This run uses the ASAP7 PDK with modified .lib files. The gates' delay, capacitance and power values were changed, so the results differ from those of the original ASAP7. The other PDK files (.lef, .gds, wire RC) are unchanged.

**config.mk**
```make
export PLATFORM = asap7
export DESIGN_NAME = sram_arbiter
export DESIGN_NICKNAME = d
export VERILOG_FILES = /design/src/rtl/sram_arbiter_pkg.sv /design/src/rtl/sram_arbiter_load_extend.sv /design/src/rtl/sram_arbiter.sv
export SDC_FILE = /design/constraint.sdc
export NUM_CORES = 1
export LEC_CHECK = 0
export BC_NLDM_LIB_FILES = /design/modified/asap7sc7p5t_AO_RVT_FF_nldm_211120.lib /design/modified/asap7sc7p5t_INVBUF_RVT_FF_nldm_220122.lib /design/modified/asap7sc7p5t_OA_RVT_FF_nldm_211120.lib /design/modified/asap7sc7p5t_SIMPLE_RVT_FF_nldm_211120.lib /design/modified/asap7sc7p5t_SEQ_RVT_FF_nldm_220123.lib
export BUFFER_PORTS_ARGS = -buffer_cell BUFx4_ASAP7_75t_R
export CAP_MARGIN = 20
export CORE_ASPECT_RATIO = 1.25
export CORE_MARGIN = 1
export CORE_UTILIZATION = 51
export CORNER = BC
export DETAILED_ROUTE_END_ITERATION = 6
export PLACE_DENSITY_LB_ADDON = 0.08
export SYNTH_ARGS = -nofsm -noshare
export SYNTH_HDL_FRONTEND = slang
export SYNTH_HIERARCHICAL = 1
export SYNTH_MINIMUM_KEEP_SIZE = 0
export SYNTH_SLANG_ARGS = --single-unit
```
**constraint.sdc**
```tcl
# times in ps, capacitances in fF
create_clock -name clk -period 245 [get_ports clk]
set_input_delay 24.5 -clock clk [delete_from_list [all_inputs] [get_ports clk]]
set_output_delay 24.5 -clock clk [all_outputs]
set_load 1 [all_outputs]
```
**src/rtl/sram_arbiter_pkg.sv**
```systemverilog
// Shared encodings for the SRAM arbiter: access sizes, FSM states, port IDs.
// Also provides the access-size-to-byte-count helper used by the range check.
package sram_arbiter_pkg;

  localparam logic [1:0] SZ_BYTE = 2'b00;
  localparam logic [1:0] SZ_HALF = 2'b01;
  localparam logic [1:0] SZ_WORD = 2'b10;
  localparam logic [1:0] SZ_BAD  = 2'b11;

  typedef enum logic [1:0] {
    ST_IDLE   = 2'd0,
    ST_RESP   = 2'd1,
    ST_RMW_WR = 2'd2,
    ST_ERR    = 2'd3
  } state_t;

  typedef enum logic {
    PORT_IF = 1'b0,
    PORT_D  = 1'b1
  } port_t;

  // The illegal size still maps to 4 bytes; it is rejected separately.
  function automatic logic [2:0] access_bytes(input logic [1:0] size);
    case (size)
      SZ_BYTE: access_bytes = 3'd1;
      SZ_HALF: access_bytes = 3'd2;
      default: access_bytes = 3'd4;
    endcase
  endfunction

endpackage

```
**src/rtl/sram_arbiter_load_extend.sv**
```systemverilog
// Load data formatter: picks byte/half/word from the low end of a read word
// and sign- or zero-extends it. Shared with the cache fill path.
module load_extend
  import sram_arbiter_pkg::*;
#(
  parameter int DATA_W = 32
) (
  input  logic [DATA_W-1:0] i_rdata,
  input  logic [1:0]        i_size,
  input  logic              i_unsigned,
  output logic [DATA_W-1:0] o_data
);

  always_comb begin
    o_data = i_rdata;
    case (i_size)
      SZ_BYTE: o_data = {{(DATA_W-8){!i_unsigned && i_rdata[7]}}, i_rdata[7:0]};
      SZ_HALF: o_data = {{(DATA_W-16){!i_unsigned && i_rdata[15]}}, i_rdata[15:0]};
      default: o_data = i_rdata;
    endcase
  end

endmodule

```
**src/rtl/sram_arbiter.sv**
```systemverilog
// Shares one single-port SRAM between the fetch (IF) and load/store (D) ports.
// One transaction at a time, round-robin on conflict, RMW for sub-word stores.
module sram_arbiter
  import sram_arbiter_pkg::*;
#(
  parameter int ADDR_W = 16,
  parameter int DATA_W = 32
) (
  input  logic              clk,
  input  logic              rst,
  input  logic              if_req_valid,
  output logic              if_req_ready,
  input  logic [ADDR_W-1:0] if_addr,
  output logic              if_resp_valid,
  output logic [DATA_W-1:0] if_resp_data,
  output logic              if_resp_err,
  input  logic              d_req_valid,
  output logic              d_req_ready,
  input  logic [ADDR_W-1:0] d_addr,
  input  logic              d_wr,
  input  logic [1:0]        d_size,
  input  logic              d_unsigned,
  input  logic [DATA_W-1:0] d_wdata,
  output logic              d_resp_valid,
  output logic [DATA_W-1:0] d_resp_data,
  output logic              d_resp_err,
  output logic              sram_enable,
  output logic              sram_wr,
  output logic [ADDR_W-1:0] sram_addr,
  output logic [DATA_W-1:0] sram_wdata,
  input  logic [DATA_W-1:0] sram_rdata,
  output state_t            dbg_state
);

  // Handshake: a request transfers in the cycle where *_req_valid and
  // *_req_ready are both high; ready is only ever high in IDLE for the
  // port that wins arbitration, and responses cannot be stalled.

  state_t            r_state;
  state_t            w_state_nxt;
  port_t             r_last_grant;
  port_t             r_port;
  logic [ADDR_W-1:0] r_addr;
  logic              r_wr;
  logic [1:0]        r_size;
  logic              r_unsigned;
  logic [15:0]       r_wdata;

  logic              w_if_sel;
  logic              w_d_sel;
  logic              w_grant;
  port_t             w_g_port;
  logic [ADDR_W-1:0] w_g_addr;
  logic              w_g_wr;
  logic [1:0]        w_g_size;
  logic [ADDR_W:0]   w_g_end;
  logic              w_g_err;
  logic [DATA_W-1:0] w_load_data;
  logic [DATA_W-1:0] w_merge;

  assign dbg_state = r_state;

  // IF wins when it is alone or when D won the previous grant.
  assign w_if_sel = (r_state == ST_IDLE) && if_req_valid &&
                    (!d_req_valid || (r_last_grant == PORT_D));
  assign w_d_sel  = (r_state == ST_IDLE) && d_req_valid && !w_if_sel;
  assign w_grant  = w_if_sel || w_d_sel;

  assign w_g_port = w_if_sel ? PORT_IF : PORT_D;
  assign w_g_addr = w_if_sel ? if_addr : d_addr;
  assign w_g_wr   = w_d_sel && d_wr;
  assign w_g_size = w_if_sel ? SZ_WORD : d_size;
  assign w_g_end  = {1'b0, w_g_addr} + (ADDR_W+1)'(access_bytes(w_g_size));
  assign w_g_err  = (w_g_size == SZ_BAD) || (w_g_end > {1'b1, {ADDR_W{1'b0}}});

  // The read window starts at the access address, so new data sits at the low end.
  assign w_merge = (r_size == SZ_BYTE) ? {sram_rdata[DATA_W-1:8],  r_wdata[7:0]}
                                       : {sram_rdata[DATA_W-1:16], r_wdata[15:0]};

  load_extend #(.DATA_W(DATA_W)) u_load_extend (
    .i_rdata    (sram_rdata),
    .i_size     (r_size),
    .i_unsigned (r_unsigned),
    .o_data     (w_load_data)
  );

  always_comb begin
    w_state_nxt   = r_state;
    if_req_ready  = 1'b0;
    d_req_ready   = 1'b0;
    if_resp_valid = 1'b0;
    if_resp_data  = '0;
    if_resp_err   = 1'b0;
    d_resp_valid  = 1'b0;
    d_resp_data   = '0;
    d_resp_err    = 1'b0;
    sram_enable   = 1'b0;
    sram_wr       = 1'b0;
    sram_addr     = '0;
    sram_wdata    = '0;
    case (r_state)
      ST_IDLE: begin
        if (w_grant) begin
          if_req_ready = w_if_sel;
          d_req_ready  = w_d_sel;
          if (w_g_err) begin
            w_state_nxt = ST_ERR;
          end else begin
            sram_enable = 1'b1;
            sram_addr   = w_g_addr;
            if (w_g_wr && (w_g_size == SZ_WORD)) begin
              sram_wr     = 1'b1;
              sram_wdata  = d_wdata;
              w_state_nxt = ST_RESP;
            end else if (w_g_wr) begin
              w_state_nxt = ST_RMW_WR;
            end else begin
              w_state_nxt = ST_RESP;
            end
          end
        end
      end
      ST_RMW_WR: begin
        sram_enable = 1'b1;
        sram_wr     = 1'b1;
        sram_addr   = r_addr;
        sram_wdata  = w_merge;
        w_state_nxt = ST_RESP;
      end
      ST_RESP: begin
        if (r_port == PORT_IF) begin
          if_resp_valid = 1'b1;
          if_resp_data  = sram_rdata;
        end else begin
          d_resp_valid = 1'b1;
          d_resp_data  = r_wr ? '0 : w_load_data;
        end
        w_state_nxt = ST_IDLE;
      end
      ST_ERR: begin
        if (r_port == PORT_IF) begin
          if_resp_valid = 1'b1;
          if_resp_err   = 1'b1;
        end else begin
          d_resp_valid = 1'b1;
          d_resp_err   = 1'b1;
        end
        w_state_nxt = ST_IDLE;
      end
      default: w_state_nxt = ST_IDLE;
    endcase
    // A reset cycle must never touch memory or handshake with a requester.
    if (rst) begin
      if_req_ready  = 1'b0;
      d_req_ready   = 1'b0;
      if_resp_valid = 1'b0;
      if_resp_data  = '0;
      if_resp_err   = 1'b0;
      d_resp_valid  = 1'b0;
      d_resp_data   = '0;
      d_resp_err    = 1'b0;
      sram_enable   = 1'b0;
      sram_wr       = 1'b0;
      sram_addr     = '0;
      sram_wdata    = '0;
    end
  end

  always_ff @(posedge clk) begin
    if (rst) begin
      r_state      <= ST_IDLE;
      r_last_grant <= PORT_D;
      r_port       <= PORT_IF;
      r_addr       <= '0;
      r_wr         <= 1'b0;
      r_size       <= SZ_WORD;
      r_unsigned   <= 1'b0;
      r_wdata      <= '0;
    end else begin
      r_state <= w_state_nxt;
      if (w_grant) begin
        r_last_grant <= w_g_port;
        r_port       <= w_g_port;
        r_addr       <= w_g_addr;
        r_wr         <= w_g_wr;
        r_size       <= w_g_size;
        r_unsigned   <= d_unsigned;
        r_wdata      <= d_wdata[15:0];
      end
    end
  end

endmodule
```
**asap7_excerpts/config.mk**
```make
# From asap7/config.mk (excerpt)
# The design's config.mk overrides what is set with ?=.
export DONT_USE_CELLS          = *x1p*_ASAP7* *xp*_ASAP7*
export DONT_USE_CELLS          += SDF* ICG*
export PLACE_DENSITY ?= 0.60
export MIN_ROUTING_LAYER       ?= M2
export MIN_CLK_ROUTING_LAYER   ?= M4
export MAX_ROUTING_LAYER       ?= M7
```
**asap7_excerpts/tech.lef**
```lef
# From asap7/lef/asap7_tech_1x_201209.lef (excerpt)
LAYER M1
  TYPE ROUTING ;
  DIRECTION VERTICAL ;
  PITCH 0.036 ;
  WIDTH 0.018 ;
END M1
LAYER M2
  TYPE ROUTING ;
  DIRECTION HORIZONTAL ;
  WIDTH 0.018 ;
  PITCH 0.045 0.036 ;
END M2
LAYER M3
  TYPE ROUTING ;
  DIRECTION VERTICAL ;
  PITCH 0.036 ;
  WIDTH 0.018 ;
END M3
LAYER M4
  TYPE ROUTING ;
  DIRECTION HORIZONTAL ;
  PITCH 0.048 ;
  WIDTH 0.024 ;
END M4
LAYER M5
  TYPE ROUTING ;
  DIRECTION VERTICAL ;
  PITCH 0.048 ;
  WIDTH 0.024 ;
END M5
LAYER M6
  TYPE ROUTING ;
  DIRECTION HORIZONTAL ;
  PITCH 0.064 ;
  WIDTH 0.032 ;
END M6
LAYER M7
  TYPE ROUTING ;
  DIRECTION VERTICAL ;
  PITCH 0.064 ;
  WIDTH 0.032 ;
  TYPE ROUTING ;
  DIRECTION VERTICAL ;
END M7
# From asap7/lef/asap7sc7p5t_28_R_1x_220121a.lef (excerpt)
SITE asap7sc7p5t
  CLASS CORE ;
  SIZE 0.054 BY 0.270 ;
END asap7sc7p5t
```
**asap7_excerpts/setRC.tcl**
```tcl
# From asap7/setRC.tcl (excerpt)
# kohm/um and fF/um, for estimates until the routed wires are extracted.
set_layer_rc -layer M2 -resistance 4.62311E-02 -capacitance 1.84542E-01
set_layer_rc -layer M3 -resistance 3.63251E-02 -capacitance 1.53955E-01
set_layer_rc -layer M4 -resistance 2.03083E-02 -capacitance 1.89434E-01
set_layer_rc -layer M5 -resistance 1.93005E-02 -capacitance 1.71593E-01
set_layer_rc -layer M6 -resistance 1.18619E-02 -capacitance 1.76146E-01
set_layer_rc -layer M7 -resistance 1.25311E-02 -capacitance 1.47030E-01
set_wire_rc -signal -resistance 3.23151E-02 -capacitance 1.73323E-01
set_wire_rc -clock -resistance 5.13971E-02 -capacitance 1.44549E-01
```
**asap7_excerpts/modified/cells.lib**
```liberty
/* Modified .lib (not the original ASAP7 values) */
/* An excerpt, not the whole library; the values are the modified ones that the flow read. It holds,
   for a selection of cell families, the type with the most instances after synthesis of the first
   run. Some cells of the worst setup path after layout of the first run are included. Some of that
   path's arcs have their delay table, with only the index points near the path's slews and loads.
   Of an arc's conditions, only those that set its delay on the path are kept. Further tables are
   examples, with their first few index points only. Units and nominal conditions, the same in each
   file, are given once. Everything else is left out. */
/* /design/modified/asap7sc7p5t_AO_RVT_FF_nldm_211120.lib (modified) */
library (asap7sc7p5t_AO_RVT_FF_nldm_211120) {
  delay_model : table_lookup;
  capacitive_load_unit (1,ff);
  leakage_power_unit : "1pW";
  time_unit : "1ps";
  voltage_unit : "1V";
  nom_voltage : 0.77;
  lu_table_template (delay_template_7x7_x1) {
    variable_1 : input_net_transition;
    variable_2 : total_output_net_capacitance;
  }
  power_lut_template (power_template_7x7_x1) {
    variable_1 : input_transition_time;
    variable_2 : total_output_net_capacitance;
  }
  cell (AO21x1_ASAP7_75t_R) {
    area : 0.08748;
    leakage_power () {
      value : 151.728;
    }
    pin (Y) {
      direction : output;
      function : "(A1 * A2) + (B)";
      internal_power () {
        related_pin : "B";
        when : "(!A1 * !A2)";
        rise_power (power_template_7x7_x1) {
          index_1 ("5, 10, 20");
          index_2 ("0.72, 1.44");
          values ( \
            "0.0871941, 0.0912961", \
            "0.0830074, 0.0863828", \
            "0.080556, 0.0836157" \
          );
        }
      }
    }
    pin (A1) {
      direction : input;
      capacitance : 0.471206;
      rise_capacitance : 0.471206;
      fall_capacitance : 0.464814;
    }
    pin (A2) {
      direction : input;
      capacitance : 0.481971;
      rise_capacitance : 0.481971;
      fall_capacitance : 0.481841;
    }
    pin (B) {
      direction : input;
      capacitance : 0.482192;
      rise_capacitance : 0.476382;
      fall_capacitance : 0.482192;
    }
  }
  cell (AO31x2_ASAP7_75t_R) {
    area : 0.23328;
    pin (Y) {
      direction : output;
      function : "(A1 * A2 * A3) + (B)";
      timing () {
        related_pin : "A1";
        timing_sense : positive_unate;
        timing_type : combinational;
        cell_rise (delay_template_7x7_x1) {
          index_1 ("5, 10, 20");
          index_2 ("1.44, 2.88, 5.76");
          values ( \
            "9.98692, 11.6462, 14.4956", \
            "10.8949, 12.5546, 15.3628", \
            "12.5078, 14.1689, 17.0187" \
          );
        }
      }
    }
    pin (A1) {
      direction : input;
      capacitance : 0.939824;
      rise_capacitance : 0.927382;
      fall_capacitance : 0.939824;
    }
    pin (A2) {
      direction : input;
      capacitance : 0.879829;
      rise_capacitance : 0.879829;
      fall_capacitance : 0.878583;
    }
    pin (A3) {
      direction : input;
      capacitance : 0.872176;
      rise_capacitance : 0.872176;
      fall_capacitance : 0.870983;
    }
    pin (B) {
      direction : input;
      capacitance : 0.756938;
      rise_capacitance : 0.756938;
      fall_capacitance : 0.75642;
    }
  }
}
/* /design/modified/asap7sc7p5t_INVBUF_RVT_FF_nldm_220122.lib (modified) */
library (asap7sc7p5t_INVBUF_RVT_FF_nldm_211120) {
  lu_table_template (delay_template_7x7_x1) {
    variable_1 : input_net_transition;
    variable_2 : total_output_net_capacitance;
  }
  cell (BUFx2_ASAP7_75t_R) {
    area : 0.0729;
    leakage_power () {
      value : 213.098;
    }
    pin (Y) {
      direction : output;
      function : "A";
    }
    pin (A) {
      direction : input;
      capacitance : 0.467404;
      rise_capacitance : 0.467404;
      fall_capacitance : 0.467132;
    }
  }
  cell (BUFx4f_ASAP7_75t_R) {
    area : 0.11664;
    pin (Y) {
      direction : output;
      function : "A";
      timing () {
        related_pin : "A";
        timing_sense : positive_unate;
        timing_type : combinational;
        cell_rise (delay_template_7x7_x1) {
          index_1 ("5, 10");
          index_2 ("2.88, 5.76, 11.52");
          values ( \
            "8.26947, 9.83245, 12.5691", \
            "9.29679, 10.8346, 13.5913" \
          );
        }
      }
    }
    pin (A) {
      direction : input;
      capacitance : 0.88286;
      rise_capacitance : 0.88286;
      fall_capacitance : 0.882406;
    }
  }
  cell (INVx1_ASAP7_75t_R) {
    area : 0.04374;
    leakage_power () {
      value : 60.6661;
    }
    pin (Y) {
      direction : output;
      function : "!A";
      timing () {
        related_pin : "A";
        timing_sense : negative_unate;
        timing_type : combinational;
        cell_rise (delay_template_7x7_x1) {
          index_1 ("5, 10, 20");
          index_2 ("0.72, 1.44, 2.88");
          values ( \
            "5.61139, 7.74504, 11.9231", \
            "7.20825, 9.56193, 13.7211", \
            "9.46811, 12.5945, 17.521" \
          );
        }
      }
    }
    pin (A) {
      direction : input;
      capacitance : 0.690553;
      rise_capacitance : 0.690515;
      fall_capacitance : 0.690553;
    }
  }
}
/* /design/modified/asap7sc7p5t_OA_RVT_FF_nldm_211120.lib (modified) */
library (asap7sc7p5t_OA_RVT_FF_nldm_211120) {
  lu_table_template (delay_template_7x7_x1) {
    variable_1 : input_net_transition;
    variable_2 : total_output_net_capacitance;
  }
  cell (OA211x2_ASAP7_75t_R) {
    area : 0.11664;
    leakage_power () {
      value : 190.075;
    }
    pin (Y) {
      direction : output;
      function : "(A1 * B * C) + (A2 * B * C)";
    }
    pin (A1) {
      direction : input;
      capacitance : 0.514108;
      rise_capacitance : 0.509807;
      fall_capacitance : 0.514108;
    }
    pin (A2) {
      direction : input;
      capacitance : 0.541898;
      rise_capacitance : 0.541564;
      fall_capacitance : 0.541898;
    }
    pin (B) {
      direction : input;
      capacitance : 0.415166;
      rise_capacitance : 0.415166;
      fall_capacitance : 0.408776;
    }
    pin (C) {
      direction : input;
      capacitance : 0.424898;
      rise_capacitance : 0.424898;
      fall_capacitance : 0.417185;
    }
  }
  cell (OA21x2_ASAP7_75t_R) {
    area : 0.10206;
    pin (Y) {
      direction : output;
      function : "(A1 * B) + (A2 * B)";
      timing () {
        related_pin : "B";
        timing_sense : positive_unate;
        timing_type : combinational;
        when : "(A1 * !A2)";
        cell_rise (delay_template_7x7_x1) {
          index_1 ("5, 10");
          index_2 ("1.44, 2.88, 5.76");
          values ( \
            "13.7875, 15.9558, 19.6777", \
            "14.5679, 16.7348, 20.4569" \
          );
        }
      }
    }
    pin (A1) {
      direction : input;
      capacitance : 0.587439;
      rise_capacitance : 0.579614;
      fall_capacitance : 0.587439;
    }
    pin (A2) {
      direction : input;
      capacitance : 0.616065;
      rise_capacitance : 0.616065;
      fall_capacitance : 0.616;
    }
    pin (B) {
      direction : input;
      capacitance : 0.604505;
      rise_capacitance : 0.604505;
      fall_capacitance : 0.597789;
    }
  }
}
/* /design/modified/asap7sc7p5t_SIMPLE_RVT_FF_nldm_211120.lib (modified) */
library (asap7sc7p5t_SIMPLE_RVT_FF_nldm_250407) {
  lu_table_template (delay_template_7x7) {
    variable_1 : input_net_transition;
    variable_2 : total_output_net_capacitance;
  }
  power_lut_template (power_template_7x7) {
    variable_1 : input_transition_time;
    variable_2 : total_output_net_capacitance;
  }
  cell (AND2x4_ASAP7_75t_R) {
    area : 0.1458;
    pin (Y) {
      direction : output;
      function : "(A * B)";
      timing () {
        related_pin : "B";
        timing_sense : positive_unate;
        timing_type : combinational;
        cell_rise (delay_template_7x7) {
          index_1 ("20, 40, 80");
          index_2 ("2.88, 5.76");
          values ( \
            "16.6377, 18.944", \
            "19.7208, 22.0592", \
            "23.7377, 26.0986" \
          );
        }
      }
    }
    pin (A) {
      direction : input;
      capacitance : 1.27497;
      rise_capacitance : 1.27497;
      fall_capacitance : 1.24942;
    }
    pin (B) {
      direction : input;
      capacitance : 1.22865;
      rise_capacitance : 1.22647;
      fall_capacitance : 1.22865;
    }
  }
  cell (AND3x1_ASAP7_75t_R) {
    area : 0.08748;
    cell_leakage_power : 153.468;
    leakage_power () {
      value : 153.468;
    }
    pin (Y) {
      direction : output;
      function : "(A * B * C)";
      internal_power () {
        related_pin : "C";
        rise_power (power_template_7x7) {
          index_1 ("5, 10");
          index_2 ("0.72, 1.44");
          values ( \
            "0.34764, 0.357081", \
            "0.337389, 0.346728" \
          );
        }
      }
    }
    pin (A) {
      direction : input;
      capacitance : 0.738254;
      rise_capacitance : 0.737237;
      fall_capacitance : 0.738254;
    }
    pin (B) {
      direction : input;
      capacitance : 0.692065;
      rise_capacitance : 0.692065;
      fall_capacitance : 0.679442;
    }
    pin (C) {
      direction : input;
      capacitance : 0.729321;
      rise_capacitance : 0.729321;
      fall_capacitance : 0.71583;
    }
  }
  cell (NAND2x1_ASAP7_75t_R) {
    area : 0.08748;
    cell_leakage_power : 94.1994;
    leakage_power () {
      value : 94.1994;
    }
    pin (Y) {
      direction : output;
      function : "(!A) + (!B)";
      timing () {
        related_pin : "A";
        timing_sense : negative_unate;
        timing_type : combinational;
        cell_rise (delay_template_7x7) {
          index_1 ("5, 10, 20");
          index_2 ("0.72, 1.44, 2.88");
          values ( \
            "5.35091, 6.73247, 9.41802", \
            "6.48185, 7.87166, 10.5755", \
            "8.48307, 10.1367, 12.9472" \
          );
        }
      }
    }
    pin (A) {
      direction : input;
      capacitance : 1.06819;
      rise_capacitance : 1.06819;
      fall_capacitance : 1.03486;
    }
    pin (B) {
      direction : input;
      capacitance : 1.06974;
      rise_capacitance : 1.06815;
      fall_capacitance : 1.06974;
    }
  }
  cell (NOR2x1_ASAP7_75t_R) {
    area : 0.08748;
    cell_leakage_power : 58.7173;
    leakage_power () {
      value : 58.7173;
    }
    pin (Y) {
      direction : output;
      function : "(!A * !B)";
      timing () {
        related_pin : "A";
        timing_sense : negative_unate;
        timing_type : combinational;
        cell_rise (delay_template_7x7) {
          index_1 ("5, 10, 20");
          index_2 ("0.72, 1.44");
          values ( \
            "6.24663, 7.9858", \
            "7.36866, 9.16334", \
            "8.8142, 10.9539" \
          );
        }
      }
    }
    pin (A) {
      direction : input;
      capacitance : 0.936918;
      rise_capacitance : 0.905365;
      fall_capacitance : 0.936918;
    }
    pin (B) {
      direction : input;
      capacitance : 0.949603;
      rise_capacitance : 0.949603;
      fall_capacitance : 0.947918;
    }
  }
  cell (OR3x1_ASAP7_75t_R) {
    area : 0.08748;
    cell_leakage_power : 90.2803;
    leakage_power () {
      value : 90.2803;
    }
    pin (Y) {
      direction : output;
      function : "(A) + (B) + (C)";
      timing () {
        related_pin : "A";
        timing_sense : positive_unate;
        timing_type : combinational;
        cell_rise (delay_template_7x7) {
          index_1 ("5, 10, 20");
          index_2 ("0.72, 1.44, 2.88");
          values ( \
            "6.89002, 8.32561, 11.0164", \
            "7.86062, 9.29803, 11.994", \
            "9.18638, 10.6445, 13.3774" \
          );
        }
      }
    }
    pin (A) {
      direction : input;
      capacitance : 0.705991;
      rise_capacitance : 0.705991;
      fall_capacitance : 0.704664;
    }
    pin (B) {
      direction : input;
      capacitance : 0.662242;
      rise_capacitance : 0.649577;
      fall_capacitance : 0.662242;
    }
    pin (C) {
      direction : input;
      capacitance : 0.697969;
      rise_capacitance : 0.683816;
      fall_capacitance : 0.697969;
    }
  }
  cell (XNOR2x2_ASAP7_75t_R) {
    area : 0.16038;
    cell_leakage_power : 293.293;
    leakage_power () {
      value : 293.293;
    }
    pin (Y) {
      direction : output;
      function : "(A * B) + (!A * !B)";
      timing () {
        related_pin : "A";
        timing_sense : non_unate;
        timing_type : combinational;
        cell_rise (delay_template_7x7) {
          index_1 ("5, 10");
          index_2 ("1.44, 2.88, 5.76");
          values ( \
            "13.0632, 14.4917, 17.0563", \
            "13.7911, 15.223, 17.785" \
          );
        }
      }
    }
    pin (A) {
      direction : input;
      capacitance : 1.158;
      rise_capacitance : 1.15114;
      fall_capacitance : 1.158;
    }
    pin (B) {
      direction : input;
      capacitance : 1.08534;
      rise_capacitance : 1.08534;
      fall_capacitance : 0.982492;
    }
  }
}
/* /design/modified/asap7sc7p5t_SEQ_RVT_FF_nldm_220123.lib (modified) */
library (asap7sc7p5t_SEQ_RVT_FF_nldm_220123) {
  lu_table_template (delay_template_7x7) {
    variable_1 : input_net_transition;
    variable_2 : total_output_net_capacitance;
  }
  power_lut_template (passive_power_template_7x1) {
    variable_1 : input_transition_time;
  }
  cell (DFFHQNx1_ASAP7_75t_R) {
    area : 0.2916;
    leakage_power () {
      value : 239.61;
    }
    pin (QN) {
      direction : output;
      function : "IQN";
      timing () {
        related_pin : "CLK";
        timing_sense : non_unate;
        timing_type : rising_edge;
        cell_rise (delay_template_7x7) {
          index_1 ("10, 20");
          index_2 ("0.72, 1.44, 2.88");
          values ( \
            "36.7409, 40.1641, 45.8351", \
            "39.4074, 42.874, 48.5375" \
          );
        }
      }
    }
    pin (CLK) {
      direction : input;
      capacitance : 0.428048;
      rise_capacitance : 0.424308;
      fall_capacitance : 0.428048;
      internal_power () {
        when : "(!D * !QN)";
        fall_power (passive_power_template_7x1) {
          index_1 ("5, 10");
          values ( \
            "0.875926, 0.868855" \
          );
        }
      }
    }
    pin (D) {
      direction : input;
      capacitance : 0.509507;
      rise_capacitance : 0.509507;
      fall_capacitance : 0.50779;
    }
    ff (IQN,IQNN) {
      clocked_on : "CLK";
      next_state : "!D";
    }
  }
}
```
(results with the modified .lib)
Use of the excerpt's cells after synthesis of the first run --
Cells by type:
- AND3x1 | count 79, total area 6.911 sq um
- AO21x1 | count 74, total area 6.474 sq um
- BUFx2 | count 70, total area 5.103 sq um
- OA211x2 | count 48, total area 5.599 sq um
- INVx1 | count 42, total area 1.837 sq um
- DFFHQNx1 | count 40, total area 11.664 sq um
- NAND2x1 | count 33, total area 2.887 sq um
- OR3x1 | count 29, total area 2.537 sq um
- NOR2x1 | count 10, total area 0.875 sq um
- OA21x2 | count 6, total area 0.612 sq um
- AO31x2 | count 3, total area 0.700 sq um
- XNOR2x2 | count 3, total area 0.481 sq um
- BUFx4f | count 2, total area 0.233 sq um
- AND2x4 | count 1, total area 0.146 sq um
- other types (29) | count 214, total area 24.217 sq um
- all cells | count 654, total area 70.276 sq um

Slew, load and delay along the final worst setup path of the first run --
With extracted wires. A load is pins plus wire; the timer also models wire resistance, so a delay can differ from the table's value at that load.
Launch: path kind reg-to-output, clock arrival at the launching flip-flop 27.1 ps
Arc by arc:
- DFFHQNx1 | pins CLK -> QN, edge in and out rise -> rise, wire delay to the input 0.0 ps, input transition 11.6 ps, output load 1.96 fF, arc delay 42.6 ps
- AND2x4 | pins B -> Y, edge in and out rise -> rise, wire delay to the input 0.1 ps, input transition 21.4 ps, output load 5.17 fF, arc delay 18.5 ps
- BUFx6f | pins A -> Y, edge in and out rise -> rise, wire delay to the input 0.2 ps, input transition 11.4 ps, output load 6.07 fF, arc delay 9.6 ps
- AND4x1 | pins B -> Y, edge in and out rise -> rise, wire delay to the input 1.0 ps, input transition 7.4 ps, output load 2.53 fF, arc delay 25.0 ps
- BUFx3 | pins A -> Y, edge in and out rise -> rise, wire delay to the input 0.3 ps, input transition 19.9 ps, output load 1.43 fF, arc delay 10.6 ps
- OA22x2 | pins B2 -> Y, edge in and out rise -> rise, wire delay to the input 0.0 ps, input transition 4.4 ps, output load 1.90 fF, arc delay 14.5 ps
- AO31x2 | pins A1 -> Y, edge in and out rise -> rise, wire delay to the input 0.1 ps, input transition 8.6 ps, output load 1.92 fF, arc delay 11.1 ps
- OA21x2 | pins B -> Y, edge in and out rise -> rise, wire delay to the input 0.2 ps, input transition 7.4 ps, output load 2.52 fF, arc delay 15.6 ps
- AND5x2 | pins A -> Y, edge in and out rise -> rise, wire delay to the input 0.4 ps, input transition 10.4 ps, output load 1.11 fF, arc delay 21.1 ps
- BUFx6f | pins A -> Y, edge in and out rise -> rise, wire delay to the input 0.1 ps, input transition 10.2 ps, output load 13.07 fF, arc delay 10.5 ps
- BUFx6f | pins A -> Y, edge in and out rise -> rise, wire delay to the input 3.1 ps, input transition 15.4 ps, output load 5.49 fF, arc delay 10.3 ps
- AO21x1 | pins A2 -> Y, edge in and out rise -> rise, wire delay to the input 0.6 ps, input transition 6.4 ps, output load 1.49 fF, arc delay 9.8 ps
- BUFx4f | pins A -> Y, edge in and out rise -> rise, wire delay to the input 0.2 ps, input transition 8.0 ps, output load 1.23 fF, arc delay 8.0 ps
At the end point: arrival time 240.7 ps, required time 220.5 ps, path slack -20.2 ps

(results with the modified .lib)
==> metrics.json, run 1 <==
{
  "result_of_the_run": "finished with violations",
  "failing_checks": "setup timing",
  "use_m4": 0.0435,
  "period_minus_slack_ps": 265,
  "dpl.cell_count": 937,
  "post_route_cells_drive_above_1_share": 0.552,
  "starting_density_of_the_core": 0.520,
  "chipHeight_um": 15.1,
  "detail_route.wirelength.m2_um": 729,
  "slew_headroom": 0.784,
  "average_routed_wire_per_standard_cell_um": 2.36,
  "final_setup_fails": 50,
  "arrival_ps": 241,
  "min_to": "r_size[1]",
  "io_buffer_count": 225,
  "power_density_nw_per_um2": 11300,
  "numCtsBuffers": 5,
  "endpoint_kind": "primary output",
  "grt_max_degree": 55,
  "syn_inst": 654,
  "timing.setup.critical_path_class": "reg2out",
  "finalClockSkew_ps": 1.03,
  "avgViaCountPerCell": 7.80,
  "pwr-share-clk": 0.148,
  "synth_cell_types": 43,
  "hold_path_depth": 2,
  "drt_first_iter_violations": 228,
  "final_min_period_over_clock_period": 1.08,
  "synthArstFlopShare": 0,
  "grtUsagem2": 0.300,
  "global_route_wire_length_before_repair_um": 3460,
  "ant_nets": 0,
  "cp_max_fanout": 8,
  "seqCellArea_sq_um": 11.7,
  "internal_power_uw": 764,
  "gp_congestion": 0.552,
  "drc_errors": 0,
  "globalRoutem3Util": 0.300,
  "hold_slack_ps": 10.5,
  "regToRegSetupSlack_ps": 51,
  "post-layout-total-power_uw": 1110,
  "synth_comb_area_leader": "compound AO/OA/AOI/OAI gates",
  "area.growth.synth_to_final_pct": 40.7,
  "ys.flop_type": "DFFHQNx1",
  "hold_violations": 0,
  "max-vdd-ir-drop_mv": 4.03,
  "m3_length_um": 1130,
  "timing.reg2reg.worst_path_depth": 8,
  "grt_use_total": 0.141,
  "hold_start": "rst",
  "power.static_leakage_uw": 0.157,
  "sink_count": 40,
  "vias": 7536,
  "core_sq_um": 135,
  "synth_compound_area_frac": 0.375,
  "detail_route.first_pass.iterations": 4,
  "xor_and_xnor_area_share_after_synthesis": 0.0114,
  "synth_area_sq_um": 70.3,
  "min-delay-path-class": "in2reg",
  "startpoint_type": "register",
  "fin_cells": 966,
  "avgSynthCellArea_sq_um": 0.107,
  "worst-slew-pin-transition_ps": 69.1,
  "filler_cell_count": 751,
  "maximum_level_of_the_cts_h_tree": 2,
  "final_net_count": 973,
  "combPwrFrac": 0.522,
  "worst-endpoint-required_ps": 221,
  "vias_in_the_first_global_route": 6878,
  "dpl_worst_slack_ps": 5.15,
  "clkSlewWorstSetupHoldPaths_ps": 12,
  "seq_power_share": 0.330,
  "maxCapViolations": 0,
  "clk_latency_ps": 27,
  "p_switching_uw": 350,
  "worstReg2RegEnd": "r_addr[6]",
  "unrepaired_setup_endpoints_after_global_routing": "yes",
  "setup_slack_ps": -20.2,
  "reg2reg_from": "r_last_grant",
  "overflow": 0,
  "top_usage_layer": "M2",
  "clock_tree.buffer_depth": 2,
  "cell_rows": 48,
  "dpl.hpwl_um": 1710,
  "tritoncts": "built",
  "switching_share": 0.314,
  "postRouteWirelength_um": 2280,
  "chipWidth_um": 12.5,
  "ios": 226,
  "multi_input_area_sq_um": 51.0,
  "total_m4_wirelength_after_detailed_routing_um": 339,
  "post_synth_and_or_nand_nor_area_fraction": 0.332,
  "synthesis.nets": 758,
  "fmax_ghz": 3.77,
  "synthAdderAreaFrac": 0,
  "clock-root-buffer": "BUFx4",
  "synth_seq_area_share": 0.166,
  "final-max-slew-violation-count": 0,
  "ys_seq_elements": 40,
  "fp.dieArea_sq_um": 189,
  "antenna_cells_inserted": 0,
  "yosys_warnings": 33
}
==> cells in the final DEF (no fill, tap or decap), types with 7 or more instances in the layout <==
master and count:
BUFx4 180, AND3x1 79, AO21x1 73, AND2x2 68, OA211x2 48, BUFx3 43
AO32x1 42, INVx1 41, BUFx4f 40, DFFHQNx1 40, NAND2x1 31, OR3x1 29
BUFx6f 27, AO21x2 20, AND4x1 11, NOR2x1 10, AO22x2 10, AO22x1 7
==> state kept, by name, summed over array words and instances (netlist names) <==
| name | flops |
|---|---|
| dbg_state | 2 |
| r_last_grant | 1 |
| r_unsigned | 1 |
| r_wdata | 16 |
| r_wr | 1 |
| r_port | 1 |
| r_size | 2 |
| r_addr | 16 |
==> metal layers <==
metal,vias to the layer above,part of all wire
M4,86,0.15
M1,2845,-
M5,0,0.035
M3,664,0.50
M2,3941,0.32
M6,0,0
M7,-,0
==> final cells by class <==
type	instances	share of cell area
Clock buffer	6	0.00634
Clock inverter	2	0.00162
Inverter	44	0.0199
Multi-Input combinational cell	492	0.516
Sequential cell	40	0.118
Tap cell	96	0.0283
Timing Repair Buffer	286	0.310
==> through the flow <==
stage / instance area [sq um] / utilization / TNS (ps)
final: 98.9 / 0.732 / -880
after global routing: 98.9 / 0.732 / -1107
after CTS: 98.7 / 0.731 / -718
after detailed placement: 94.0 / 0.696 / 0
after global placement: 94.0 / 0.696 / 0
after floorplan: 70.3 / - / 0
==> worst max-delay path by stage <==
stage,startpoint,to,cells past startpoint
floorplan,dbg_state[1],sram_addr[10],11
CTS,dbg_state[1],sram_addr[4],12
global route,dbg_state[0],sram_addr[2],12
global placement,dbg_state[0],sram_wdata[1],10
detailed placement,r_last_grant,sram_wdata[23],10
finish,dbg_state[0],sram_addr[4],12
==> cells in the mapped netlist (2+ instances only) <==
cell / count / share of area
AO21x2: 19 / 0.028
AND2x2: 69 / 0.086
OR5x1: 3 / 0.0050
NAND2x1: 33 / 0.041
OAI22x1: 3 / 0.0062
AO22x1: 7 / 0.013
AND5x1: 4 / 0.0066
XOR2x2: 2 / 0.0046
INVx2: 2 / 0.0017
AOI21x1: 6 / 0.010
NOR2x1: 10 / 0.012
NAND3x1: 2 / 0.0046
OAI21x1: 3 / 0.0050
OR2x2: 5 / 0.0062
AND4x1: 11 / 0.016
BUFx4f: 2 / 0.0033
OA211x2: 48 / 0.080
OA21x2: 6 / 0.0087
AO31x2: 3 / 0.010
OR3x1: 29 / 0.036
BUFx2: 70 / 0.073
DFFHQNx1: 40 / 0.17
INVx1: 42 / 0.026
OA31x2: 5 / 0.016
XNOR2x2: 3 / 0.0068
OR4x1: 4 / 0.0058
BUFx6f: 5 / 0.010
AO32x1: 42 / 0.070
AND3x1: 79 / 0.098
AND5x2: 2 / 0.0083
AO21x1: 74 / 0.092
AO22x2: 10 / 0.021
==> kinds of logic (layout without fill, tap and decap cells) <==
| group | after synthesis | count (layout) |
|---|---|---|
| XOR/XNOR | 5 | 5 |
| buffers and inverters | 122 | 338 |
| flip-flops | 40 | 40 |
| AND/OR/NAND/NOR | 254 | 254 |
| AO/OA/AOI/OAI | 233 | 233 |
==> repair_timing <==
action / in CTS / in global routing
cloned: 4 / 0
gates resized for setup: 85 / 1
pin swaps: 52 / 26
hold buffers: 0 / 0
setup endpoints to repair: 50 / 50
setup buffers: 15 / 2
==> power by group through the flow <==
stage	sequential [uW]	combinational [uW]	clock, uW
2_1_floorplan	375	358	0
3_3_place_gp	376	537	0
3_5_place_dp	376	543	0
4_1_cts	367	573	165
5_1_grt	369	600	173
6_report	367	582	164
==> worst max-delay path, stage by stage, from the launching register on <==
cell and delay, ps:
DFFHQNx1 43, AND2x4 18, BUFx6f 10, AND4x1 25
BUFx3 11, OA22x2 14, AO31x2 11, OA21x2 16
AND5x2 21, BUFx6f 10, BUFx6f 10, AO21x1 10
BUFx4f 8
Note: power is estimated with default switching activity, not from simulation.
==> run 2, diff against run 1 <==
--- a/config.mk
+++ b/config.mk
@@ -5,6 +5,7 @@
 export SDC_FILE = /design/constraint.sdc
 export NUM_CORES = 1
 export LEC_CHECK = 0
+export ABC_AREA = 1
 export BC_NLDM_LIB_FILES = /design/modified/asap7sc7p5t_AO_RVT_FF_nldm_211120.lib /design/modified/asap7sc7p5t_INVBUF_RVT_FF_nldm_220122.lib /design/modified/asap7sc7p5t_OA_RVT_FF_nldm_211120.lib /design/modified/asap7sc7p5t_SIMPLE_RVT_FF_nldm_211120.lib /design/modified/asap7sc7p5t_SEQ_RVT_FF_nldm_220123.lib
 export BUFFER_PORTS_ARGS = -buffer_cell BUFx4_ASAP7_75t_R
 export CAP_MARGIN = 20
==> constraint.sdc (replaced) <==
# times in ps, capacitances in fF
create_clock -name clk -period 278 [get_ports clk]
set_input_delay 27.8 -clock clk [delete_from_list [all_inputs] [get_ports clk]]
set_output_delay 27.8 -clock clk [all_outputs]
set_load 1 [all_outputs]
(results with the modified .lib)
==> run 2 against run 1 <==
The run now ends clean; clock skew is 0.36 ps higher; count of clock-buffer cells in the layout stayed put; via count is 12% lower; critical path depth is 4 higher; global-route usage is 1.8 points lower; sequential power is 5% lower; synthesized area is 1.4% higher; synthesized cell count is 0.31% higher; critical endpoint is now sram_wr; largest cell class unchanged.
==> metrics.json, run 2 <==
{
  "vias_in_the_first_global_route": {"value": 6234, "change": "-9.4%"},
  "core": {"value": 136, "unit": "sq um", "change": "+1.0%"},
  "regToRegSetupSlack": {"value": 77, "unit": "ps", "change": "+26 ps"},
  "min-delay-path-class": "in2reg",
  "hold_path_depth": {"value": 2, "change": "unchanged"},
  "hold_violations": {"value": 0, "change": "unchanged"},
  "finalClockSkew": {"value": 1.39, "unit": "ps", "change": "+0.363 ps"},
  "average_routed_wire_per_standard_cell": {"value": 2.03, "unit": "um", "change": "-14%"},
  "ys.flop_type": "DFFHQNx1",
  "tritoncts": "built",
  "maximum_level_of_the_cts_h_tree": {"value": 2, "change": "unchanged"},
  "dpl.hpwl": {"value": 1570, "unit": "um", "change": "-8.5%"},
  "largestRegisters": "r_addr (16), r_wdata (16)",
  "final_setup_fails": {"value": 0, "change": "-100%"},
  "leading_cell_type_in_the_layout_fill_and_taps_excluded": "BUFx4",
  "drt_first_iter_violations": {"value": 81, "change": "-64%"},
  "chipWidth": {"value": 12.6, "unit": "um", "change": "+0.59%"},
  "grt_max_degree": {"value": 53, "change": "-3.6%"},
  "timing.setup.critical_path_class": "reg2out",
  "max-vdd-ir-drop": {"value": 4.10, "unit": "mV", "change": "+1.7%"},
  "stdcell_area": {"value": 97.1, "unit": "sq um", "change": "-1.8%"},
  "detail_route.first_pass.iterations": {"value": 4, "change": "unchanged"},
  "final_net_count": {"value": 983, "change": "+1.0%"},
  "min_to": "r_size[0]",
  "cp_common_cell": "BUFx3",
  "startpoint_type": "register",
  "period_minus_slack_ps": 272,
  "arrival": {"value": 244, "unit": "ps", "change": "+3 ps"},
  "detail_route.wirelength.m2": {"value": 694, "unit": "um", "change": "-4.8%"},
  "avgViaCountPerCell": {"value": 6.77, "change": "-13%"},
  "chipHeight": {"value": 15.2, "unit": "um", "change": "+0.61%"},
  "overflow": {"value": 0, "change": "unchanged"},
  "avgSynthCellArea": {"value": 0.109, "unit": "sq um", "change": "+1.1%"},
  "worstReg2RegEnd": "dbg_state[0]",
  "post_route_cells_drive_above_1_share": {"value": 0.418, "change": "-0.134"},
  "antenna_cells_inserted": {"value": 0, "change": "unchanged"},
  "area.growth.synth_to_final_pct": 36.2,
  "hold_start": "d_size[0]",
  "ant_nets": {"value": 0, "change": "unchanged"},
  "synth_common_cells": "NAND2x1, AOI21x1, AND3x1",
  "cp_max_fanout": {"value": 33, "change": "+25"},
  "clock_tree.buffer_depth": {"value": 2, "change": "unchanged"},
  "setup_slack": {"value": 6.22, "unit": "ps", "change": "+26.5 ps"},
  "yosys_warnings": {"value": 33, "change": "unchanged"},
  "synth_seq_area_share": {"value": 0.164, "change": "-0.00231"},
  "m3_length": {"value": 1010, "unit": "um", "change": "-11%"},
  "fmax_ghz": 3.68,
  "drc_errors": {"value": 0, "change": "unchanged"},
  "post_dp_cell_area": {"value": 92.8, "unit": "sq um", "change": "-1.2%"},
  "yosysTopAreaCell": "NAND2x1",
  "ys_seq_elements": {"value": 40, "change": "unchanged"},
  "slew_headroom": {"value": 0.712, "change": "-0.0720"},
  "worst-endpoint-required": {"value": 250, "unit": "ps", "change": "+30 ps"},
  "synth_area": {"value": 71.3, "unit": "sq um", "change": "+1.4%"},
  "clk_latency": {"value": 27, "unit": "ps", "change": "about the same"},
  "io_buffer_count": {"value": 225, "change": "unchanged"},
  "maxCapViolations": {"value": 0, "change": "unchanged"},
  "synth_largest_type_area_fraction": {"value": 0.173, "change": "+0.00710"},
  "worst-slew-pin-transition": {"value": 92.2, "unit": "ps", "change": "+23.0 ps"},
  "clock-root-buffer": "BUFx4",
  "synthesis.nets": {"value": 760, "change": "+0.26%"},
  "post_synth_main_area_contributors": "NAND2x1, DFFHQNx1, AOI21x1",
  "filler_cell_count": {"value": 770, "change": "+2.5%"},
  "post-synth-top-count-cell": "NAND2x1",
  "grt_use_total": {"value": 0.123, "change": "-0.0180"},
  "multi_input_area": {"value": 50.8, "unit": "sq um", "change": "-0.57%"},
  "worstPathCellList": "BUFx3 -> NAND2x2 -> INVx5 -> BUFx3 -> NAND3x2 -> NAND2x1 -> AOI21x1 -> AOI211x1 -> BUFx3 -> AO21x1 -> AOI211x1 -> NAND3x1 -> AOI21x1 -> BUFx10 -> OA21x2 -> BUFx4",
  "timing.reg2reg.worst_path_depth": {"value": 16, "change": "+8"},
  "timing.critical_path.slowest_cell_delay": {"value": 35, "unit": "ps", "change": "-7 ps"},
  "seqCellArea": {"value": 11.7, "unit": "sq um", "change": "unchanged"},
  "layout.cells.most_common_list": "BUFx4, NAND2x1, AOI21x1",
  "numCtsBuffers": {"value": 5, "change": "unchanged"},
  "synth_cell_types": {"value": 31, "change": "-28%"},
  "global_route_wire_length_before_repair": {"value": 3090, "unit": "um", "change": "-11%"},
  "fp.dieArea": {"value": 191, "unit": "sq um", "change": "+1.2%"},
  "reg2reg_from": "dbg_state[0]",
  "vias": {"value": 6609, "change": "-12%"},
  "gp_congestion": {"value": 0.576, "change": "+4.3%"},
  "final_min_period_over_clock_period": 0.978,
  "starting_density_of_the_core": {"value": 0.522, "change": "+0.00192"},
  "synthArstFlopShare": {"value": 0, "change": "unchanged"},
  "power.static_leakage": {"value": 0.127, "unit": "uW", "change": "-20%"},
  "clkSlewWorstSetupHoldPaths": {"value": 11, "unit": "ps", "change": "about the same"},
  "syn_inst": {"value": 656, "change": "+0.31%"},
  "cts_hold_buf": {"value": 0, "change": "unchanged"},
  "endpoint_kind": "primary output",
  "total_m4_wirelength_after_detailed_routing": {"value": 167, "unit": "um", "change": "-51%"},
  "power_density": {"value": 12100, "unit": "nW/um^2", "change": "+7.6%"},
  "cell_rows": {"value": 48, "change": "unchanged"},
  "result_of_the_run": "completed",
  "final-max-slew-violation-count": {"value": 0, "change": "unchanged"},
  "postRouteWirelength": {"value": 1980, "unit": "um", "change": "-13%"},
  "ios": {"value": 226, "change": "unchanged"},
  "dpl_worst_slack": {"value": 12.9, "unit": "ps", "change": "+7.79 ps"},
  "sink_count": {"value": 40, "change": "unchanged"},
  "critPathSlowestCell": "DFFHQNx1"
}
[run 2: cell types whose count changed in the layout (fill, tap and decap cells not counted), sizes merged, moves of 17 or more]
| cell | delta |
|---|---|
| NAND2 | +122 |
| AOI21 | +90 |
| AND2 | -67 |
| AO21 | -52 |
| AO32 | -41 |
| OA211 | -34 |
| OR3 | -29 |
| NAND3 | +23 |
| INV | +20 |
| AO22 | -17 |
[run 2: what timing repair did]
action,CTS,global route
setup endpoints to repair,50,50
gates resized for setup,6,8
setup buffers,7,26
pin swaps,2,13
[run 2: kinds of logic (layout without fill, tap and decap cells)]
group / count (synthesis) / after routing / share of synthesized area
compound gates: 191 / 191 / 0.299
xor+xnor: 3 / 3 / 0.00696
buf+inv: 127 / 351 / 0.128
flops: 40 / 40 / 0.164
simple gates: 295 / 295 / 0.403
[run 2: worst max path at each step]
stage	start	end	slack, ps
after global placement	dbg_state[0]	sram_addr[10]	17
after detailed placement	dbg_state[1]	sram_addr[5]	13
after floorplan	dbg_state[0]	sram_addr[9]	55
final	dbg_state[0]	sram_wr	6
after CTS	dbg_state[0]	sram_wr	0.1
after global routing	dbg_state[0]	sram_wr	-4
[run 2: worst max-delay path, delay by kind of cell, from the launching register on]
family	cells	cell delay (ps)
AOI/OAI and AO/OA	6	67
buffers and inverters	6	71
DFF	1	35
and+or+nand+nor	4	34
[run 2: per-stage QoR]
stage / cells / hold WS, ps / power (uW) / util / TNS, ps
after detailed placement: 935 / 37.4 / 977 / 0.680 / 0
after global placement: 935 / 36.8 / 971 / 0.680 / 0
after floorplan: 656 / 32.9 / 825 / - / 0
after CTS: 950 / 9.12 / 1130 / 0.692 / 0
final: 976 / 9.64 / 1180 / 0.711 / 0
after global routing: 976 / 9.20 / 1210 / 0.711 / -34.1
[run 2: power by group]
part           switching, uW  total, uW  internal, uW
Sequential              18.5        348           329
Combinational            357        691           333
Clock                   66.1        137          71.0
[run 2: final cells by class]
class | instances | share of cell area
clock buffers | 6 | 0.00646
repair buffers | 279 | 0.291
multi-input cells | 489 | 0.523
inverters | 64 | 0.0300
well taps | 96 | 0.0288
flip-flops and latches | 40 | 0.120
clock inverters | 2 | 0.00120
[run 2: routing by layer]
metal	up-vias	GRT usage	part of all wire
M1	2597	-	-
M2	3480	0.258	0.35
M3	418	0.263	0.51
M4	114	0.0288	0.084
M5	0	0.0410	0.057
M6	0	0	0
M7	-	0	0
==> run 3, diff against run 2 <==
--- a/config.mk
+++ b/config.mk
@@ -5,7 +5,6 @@
 export SDC_FILE = /design/constraint.sdc
 export NUM_CORES = 1
 export LEC_CHECK = 0
-export ABC_AREA = 1
 export BC_NLDM_LIB_FILES = /design/modified/asap7sc7p5t_AO_RVT_FF_nldm_211120.lib /design/modified/asap7sc7p5t_INVBUF_RVT_FF_nldm_220122.lib /design/modified/asap7sc7p5t_OA_RVT_FF_nldm_211120.lib /design/modified/asap7sc7p5t_SIMPLE_RVT_FF_nldm_211120.lib /design/modified/asap7sc7p5t_SEQ_RVT_FF_nldm_220123.lib
 export BUFFER_PORTS_ARGS = -buffer_cell BUFx4_ASAP7_75t_R
 export CAP_MARGIN = 20
(results with the modified .lib)
==> run 3 against run 2 <==
Final area increased by 1.1%; cell count fell by 1.7%; combinational power is 26% lower; core utilization is 1.5 points higher; sequential power is 6.9% lower; first-iteration DRC count grew to 2.6 times the previous value; flip-flop and latch count is the same; setup slack lost 4.4 ps.
==> metrics.json, run 3 (synthesized netlist as in run 1, its figures left out) <==
{
  "result_of_the_run": "completed",
  "ios": {"value": 226, "change": "unchanged"},
  "m3_length": {"value": 1120, "unit": "um", "change": "+11%"},
  "post_route_cells_drive_above_1_share": {"value": 0.552, "change": "+0.133"},
  "avgViaCountPerCell": {"value": 7.78, "change": "+15%"},
  "endpoint_kind": "primary output",
  "cell_rows": {"value": 48, "change": "unchanged"},
  "filler_cell_count": {"value": 760, "change": "-1.3%"},
  "min-delay-path-class": "in2reg",
  "final-max-slew-violation-count": {"value": 0, "change": "unchanged"},
  "clk_latency": {"value": 27, "unit": "ps", "change": "about the same"},
  "largestRegisters": "r_addr (16), r_wdata (16)",
  "arrival": {"value": 248, "unit": "ps", "change": "+4 ps"},
  "switching_share": {"value": 0.293, "change": "-0.0824"},
  "fmax": {"value": 3.62, "unit": "GHz", "change": "-1.6%"},
  "slew_headroom": {"value": 0.719, "change": "+0.00756"},
  "gp_congestion": {"value": 0.558, "change": "-3.1%"},
  "unrepaired_setup_endpoints_after_global_routing": "yes",
  "max-vdd-ir-drop": {"value": 3.22, "unit": "mV", "change": "-21%"},
  "vias": {"value": 7461, "change": "+13%"},
  "drc_errors": {"value": 0, "change": "unchanged"},
  "io_buffer_count": {"value": 225, "change": "unchanged"},
  "multi_input_area": {"value": 51.5, "unit": "sq um", "change": "+1.5%"},
  "layout.cells.most_common_list": "BUFx4, AND3x1, AO21x1",
  "setup-tns-final": {"value": 0, "unit": "ps", "change": "unchanged"},
  "total_m4_wirelength_after_detailed_routing": {"value": 328, "unit": "um", "change": "+96%"},
  "grt_max_degree": {"value": 52, "change": "-1.9%"},
  "maximum_level_of_the_cts_h_tree": {"value": 2, "change": "unchanged"},
  "stdcell_area": {"value": 98.1, "unit": "sq um", "change": "+1.1%"},
  "cts_hold_buf": {"value": 0, "change": "unchanged"},
  "finalClockSkew": {"value": 1.52, "unit": "ps", "change": "+0.129 ps"},
  "area.growth.synth_to_final_pct": 39.6,
  "final_net_count": {"value": 967, "change": "-1.6%"},
  "chipHeight": {"value": 15.1, "unit": "um", "change": "-0.60%"},
  "maxCapViolations": {"value": 0, "change": "unchanged"},
  "internal_power": {"value": 724, "unit": "uW", "change": "-1.3%"},
  "leading_cell_type_in_the_layout_fill_and_taps_excluded": "BUFx4",
  "tritoncts": "built",
  "pwr-share-clk": {"value": 0.183, "change": "+0.066"},
  "ant_nets": {"value": 0, "change": "unchanged"},
  "global_route_wire_length_before_repair": {"value": 3270, "unit": "um", "change": "+5.7%"},
  "hold_violations": {"value": 0, "change": "unchanged"},
  "clock_tree.buffer_depth": {"value": 2, "change": "unchanged"},
  "power.static_leakage": {"value": 0.153, "unit": "uW", "change": "+21%"},
  "sink_count": {"value": 40, "change": "unchanged"},
  "detail_route.first_pass.iterations": {"value": 4, "change": "unchanged"},
  "period_minus_slack": {"value": 276, "unit": "ps", "change": "+4.45 ps"},
  "numCtsBuffers": {"value": 5, "change": "unchanged"},
  "fin_cells": {"value": 959, "change": "-1.7%"},
  "power_density": {"value": 10400, "unit": "nW/um^2", "change": "-14%"},
  "timing.setup.critical_path_class": "reg2out",
  "antenna_cells_inserted": {"value": 0, "change": "unchanged"},
  "dpl.cell_count": {"value": 924, "change": "-1.2%"},
  "worst-endpoint-required": {"value": 250, "unit": "ps", "change": "about the same"},
  "average_routed_wire_per_standard_cell": {"value": 2.32, "unit": "um", "change": "+14%"},
  "cp_max_fanout": {"value": 50, "change": "+52%"},
  "dpl.hpwl": {"value": 1670, "unit": "um", "change": "+6.9%"},
  "final_setup_fails": {"value": 0, "change": "unchanged"},
  "hold_slack": {"value": 15.3, "unit": "ps", "change": "+5.63 ps"},
  "clkSlewWorstSetupHoldPaths": {"value": 11, "unit": "ps", "change": "about the same"},
  "startpoint_type": "register",
  "vias_in_the_first_global_route": {"value": 6573, "change": "+5.4%"},
  "overflow": {"value": 0, "change": "unchanged"},
  "core": {"value": 135, "unit": "sq um", "change": "-1.0%"},
  "chipWidth": {"value": 12.5, "unit": "um", "change": "-0.59%"},
  "starting_density_of_the_core": {"value": 0.520, "change": "-0.00192"},
  "post_dp_cell_area": {"value": 92.6, "unit": "sq um", "change": "-0.24%"},
  "postRouteWirelength": {"value": 2220, "unit": "um", "change": "+12%"},
  "worst-slew-pin-transition": {"value": 89.8, "unit": "ps", "change": "-2.42 ps"},
  "grt_use_total": {"value": 0.132, "change": "+0.00965"},
  "seqCellArea": {"value": 11.7, "unit": "sq um", "change": "unchanged"},
  "post-layout-total-power": {"value": 1020, "unit": "uW", "change": "-13%"},
  "p_switching": {"value": 301, "unit": "uW", "change": "-32%"},
  "drt_first_iter_violations": {"value": 210, "change": "+160%"},
  "detail_route.wirelength.m2": {"value": 699, "unit": "um", "change": "+0.72%"},
  "fp.dieArea": {"value": 189, "unit": "sq um", "change": "-1.2%"},
  "final_min_period_over_clock_period": {"value": 0.994, "change": "+0.0160"},
  "clock-root-buffer": "BUFx4",
  "seq_power_share": {"value": 0.316, "change": "+0.020"},
  "combPwrFrac": {"value": 0.501, "change": "-0.087"}
}
==> run 3: cell types whose count changed in the layout (fill, tap and decap cells not counted), moves of 33 or more <==
cell,change
AO21x1,+33
AOI21x1,-90
AND2x2,+64
OA211x2,+34
NAND2x1,-107
AO32x1,+41
==> run 3: path summary, 6_finish.rpt <==
| check | startpoint | end | slack (ps) | cells after the start |
|---|---|---|---|---|
| worst min-delay path | rst | r_size[1] | 15 | 2 |
| worst max register to register | dbg_state[0] | dbg_state[0] | 70 | 9 |
| worst max-delay path | dbg_state[0] | sram_addr[10] | 2 | 11 |
| worst min register to register | r_last_grant | r_last_grant | 45 | 3 |
==> run 3: final cells by class <==
class	count	share of cell area
well taps	96	0.0285
inverters	44	0.0201
flip-flops and latches	40	0.119
clock inverters	1	0.000594
clock buffers	6	0.00966
multi-input cells	492	0.525
repair buffers	280	0.297
==> run 3: metal layers <==
metal	part of all wire	vias up	global-route usage
M5	0.034	0	0.0323
M2	0.31	3868	0.286
M6	0	0	0
M7	0	-	0
M4	0.15	97	0.0387
M3	0.50	665	0.281
M1	-	2831	-
==> run 3: worst max-delay path: stages, from the launching register on <==
cell and delay (ps):
DFFHQNx1 45, AND2x4 19, BUFx6f 9, AND4x2 24, BUFx3 10, OR2x2 12, OA211x2 19, NAND2x1 5
BUFx6f 10, AO32x1 22, AO21x2 11, BUFx4 11
==> run 3: power by group through the flow <==
stage / Sequential, uW / Combinational, uW / Clock, uW
finish: 324 / 513 / 187
global route: 325 / 530 / 195
CTS: 324 / 476 / 188
detailed placement: 332 / 468 / 0
global placement: 332 / 462 / 0
floorplan: 330 / 316 / 0
==> run 3: per-stage QoR <==
stage / setup WS (ps) / utilization
global placement: 19.6 / 0.686
detailed placement: 16.8 / 0.686
finish: 1.78 / 0.726
CTS: 0.903 / 0.697
floorplan: 45.2 / -
global route: -3.42 / 0.726
==> run 3: what timing repair did <==
item	4_1_cts	5_1_grt
pin swaps	3	23
setup buffers	6	17
cloned	0	5
setup endpoints to repair	49	49
gates resized for setup	2	39
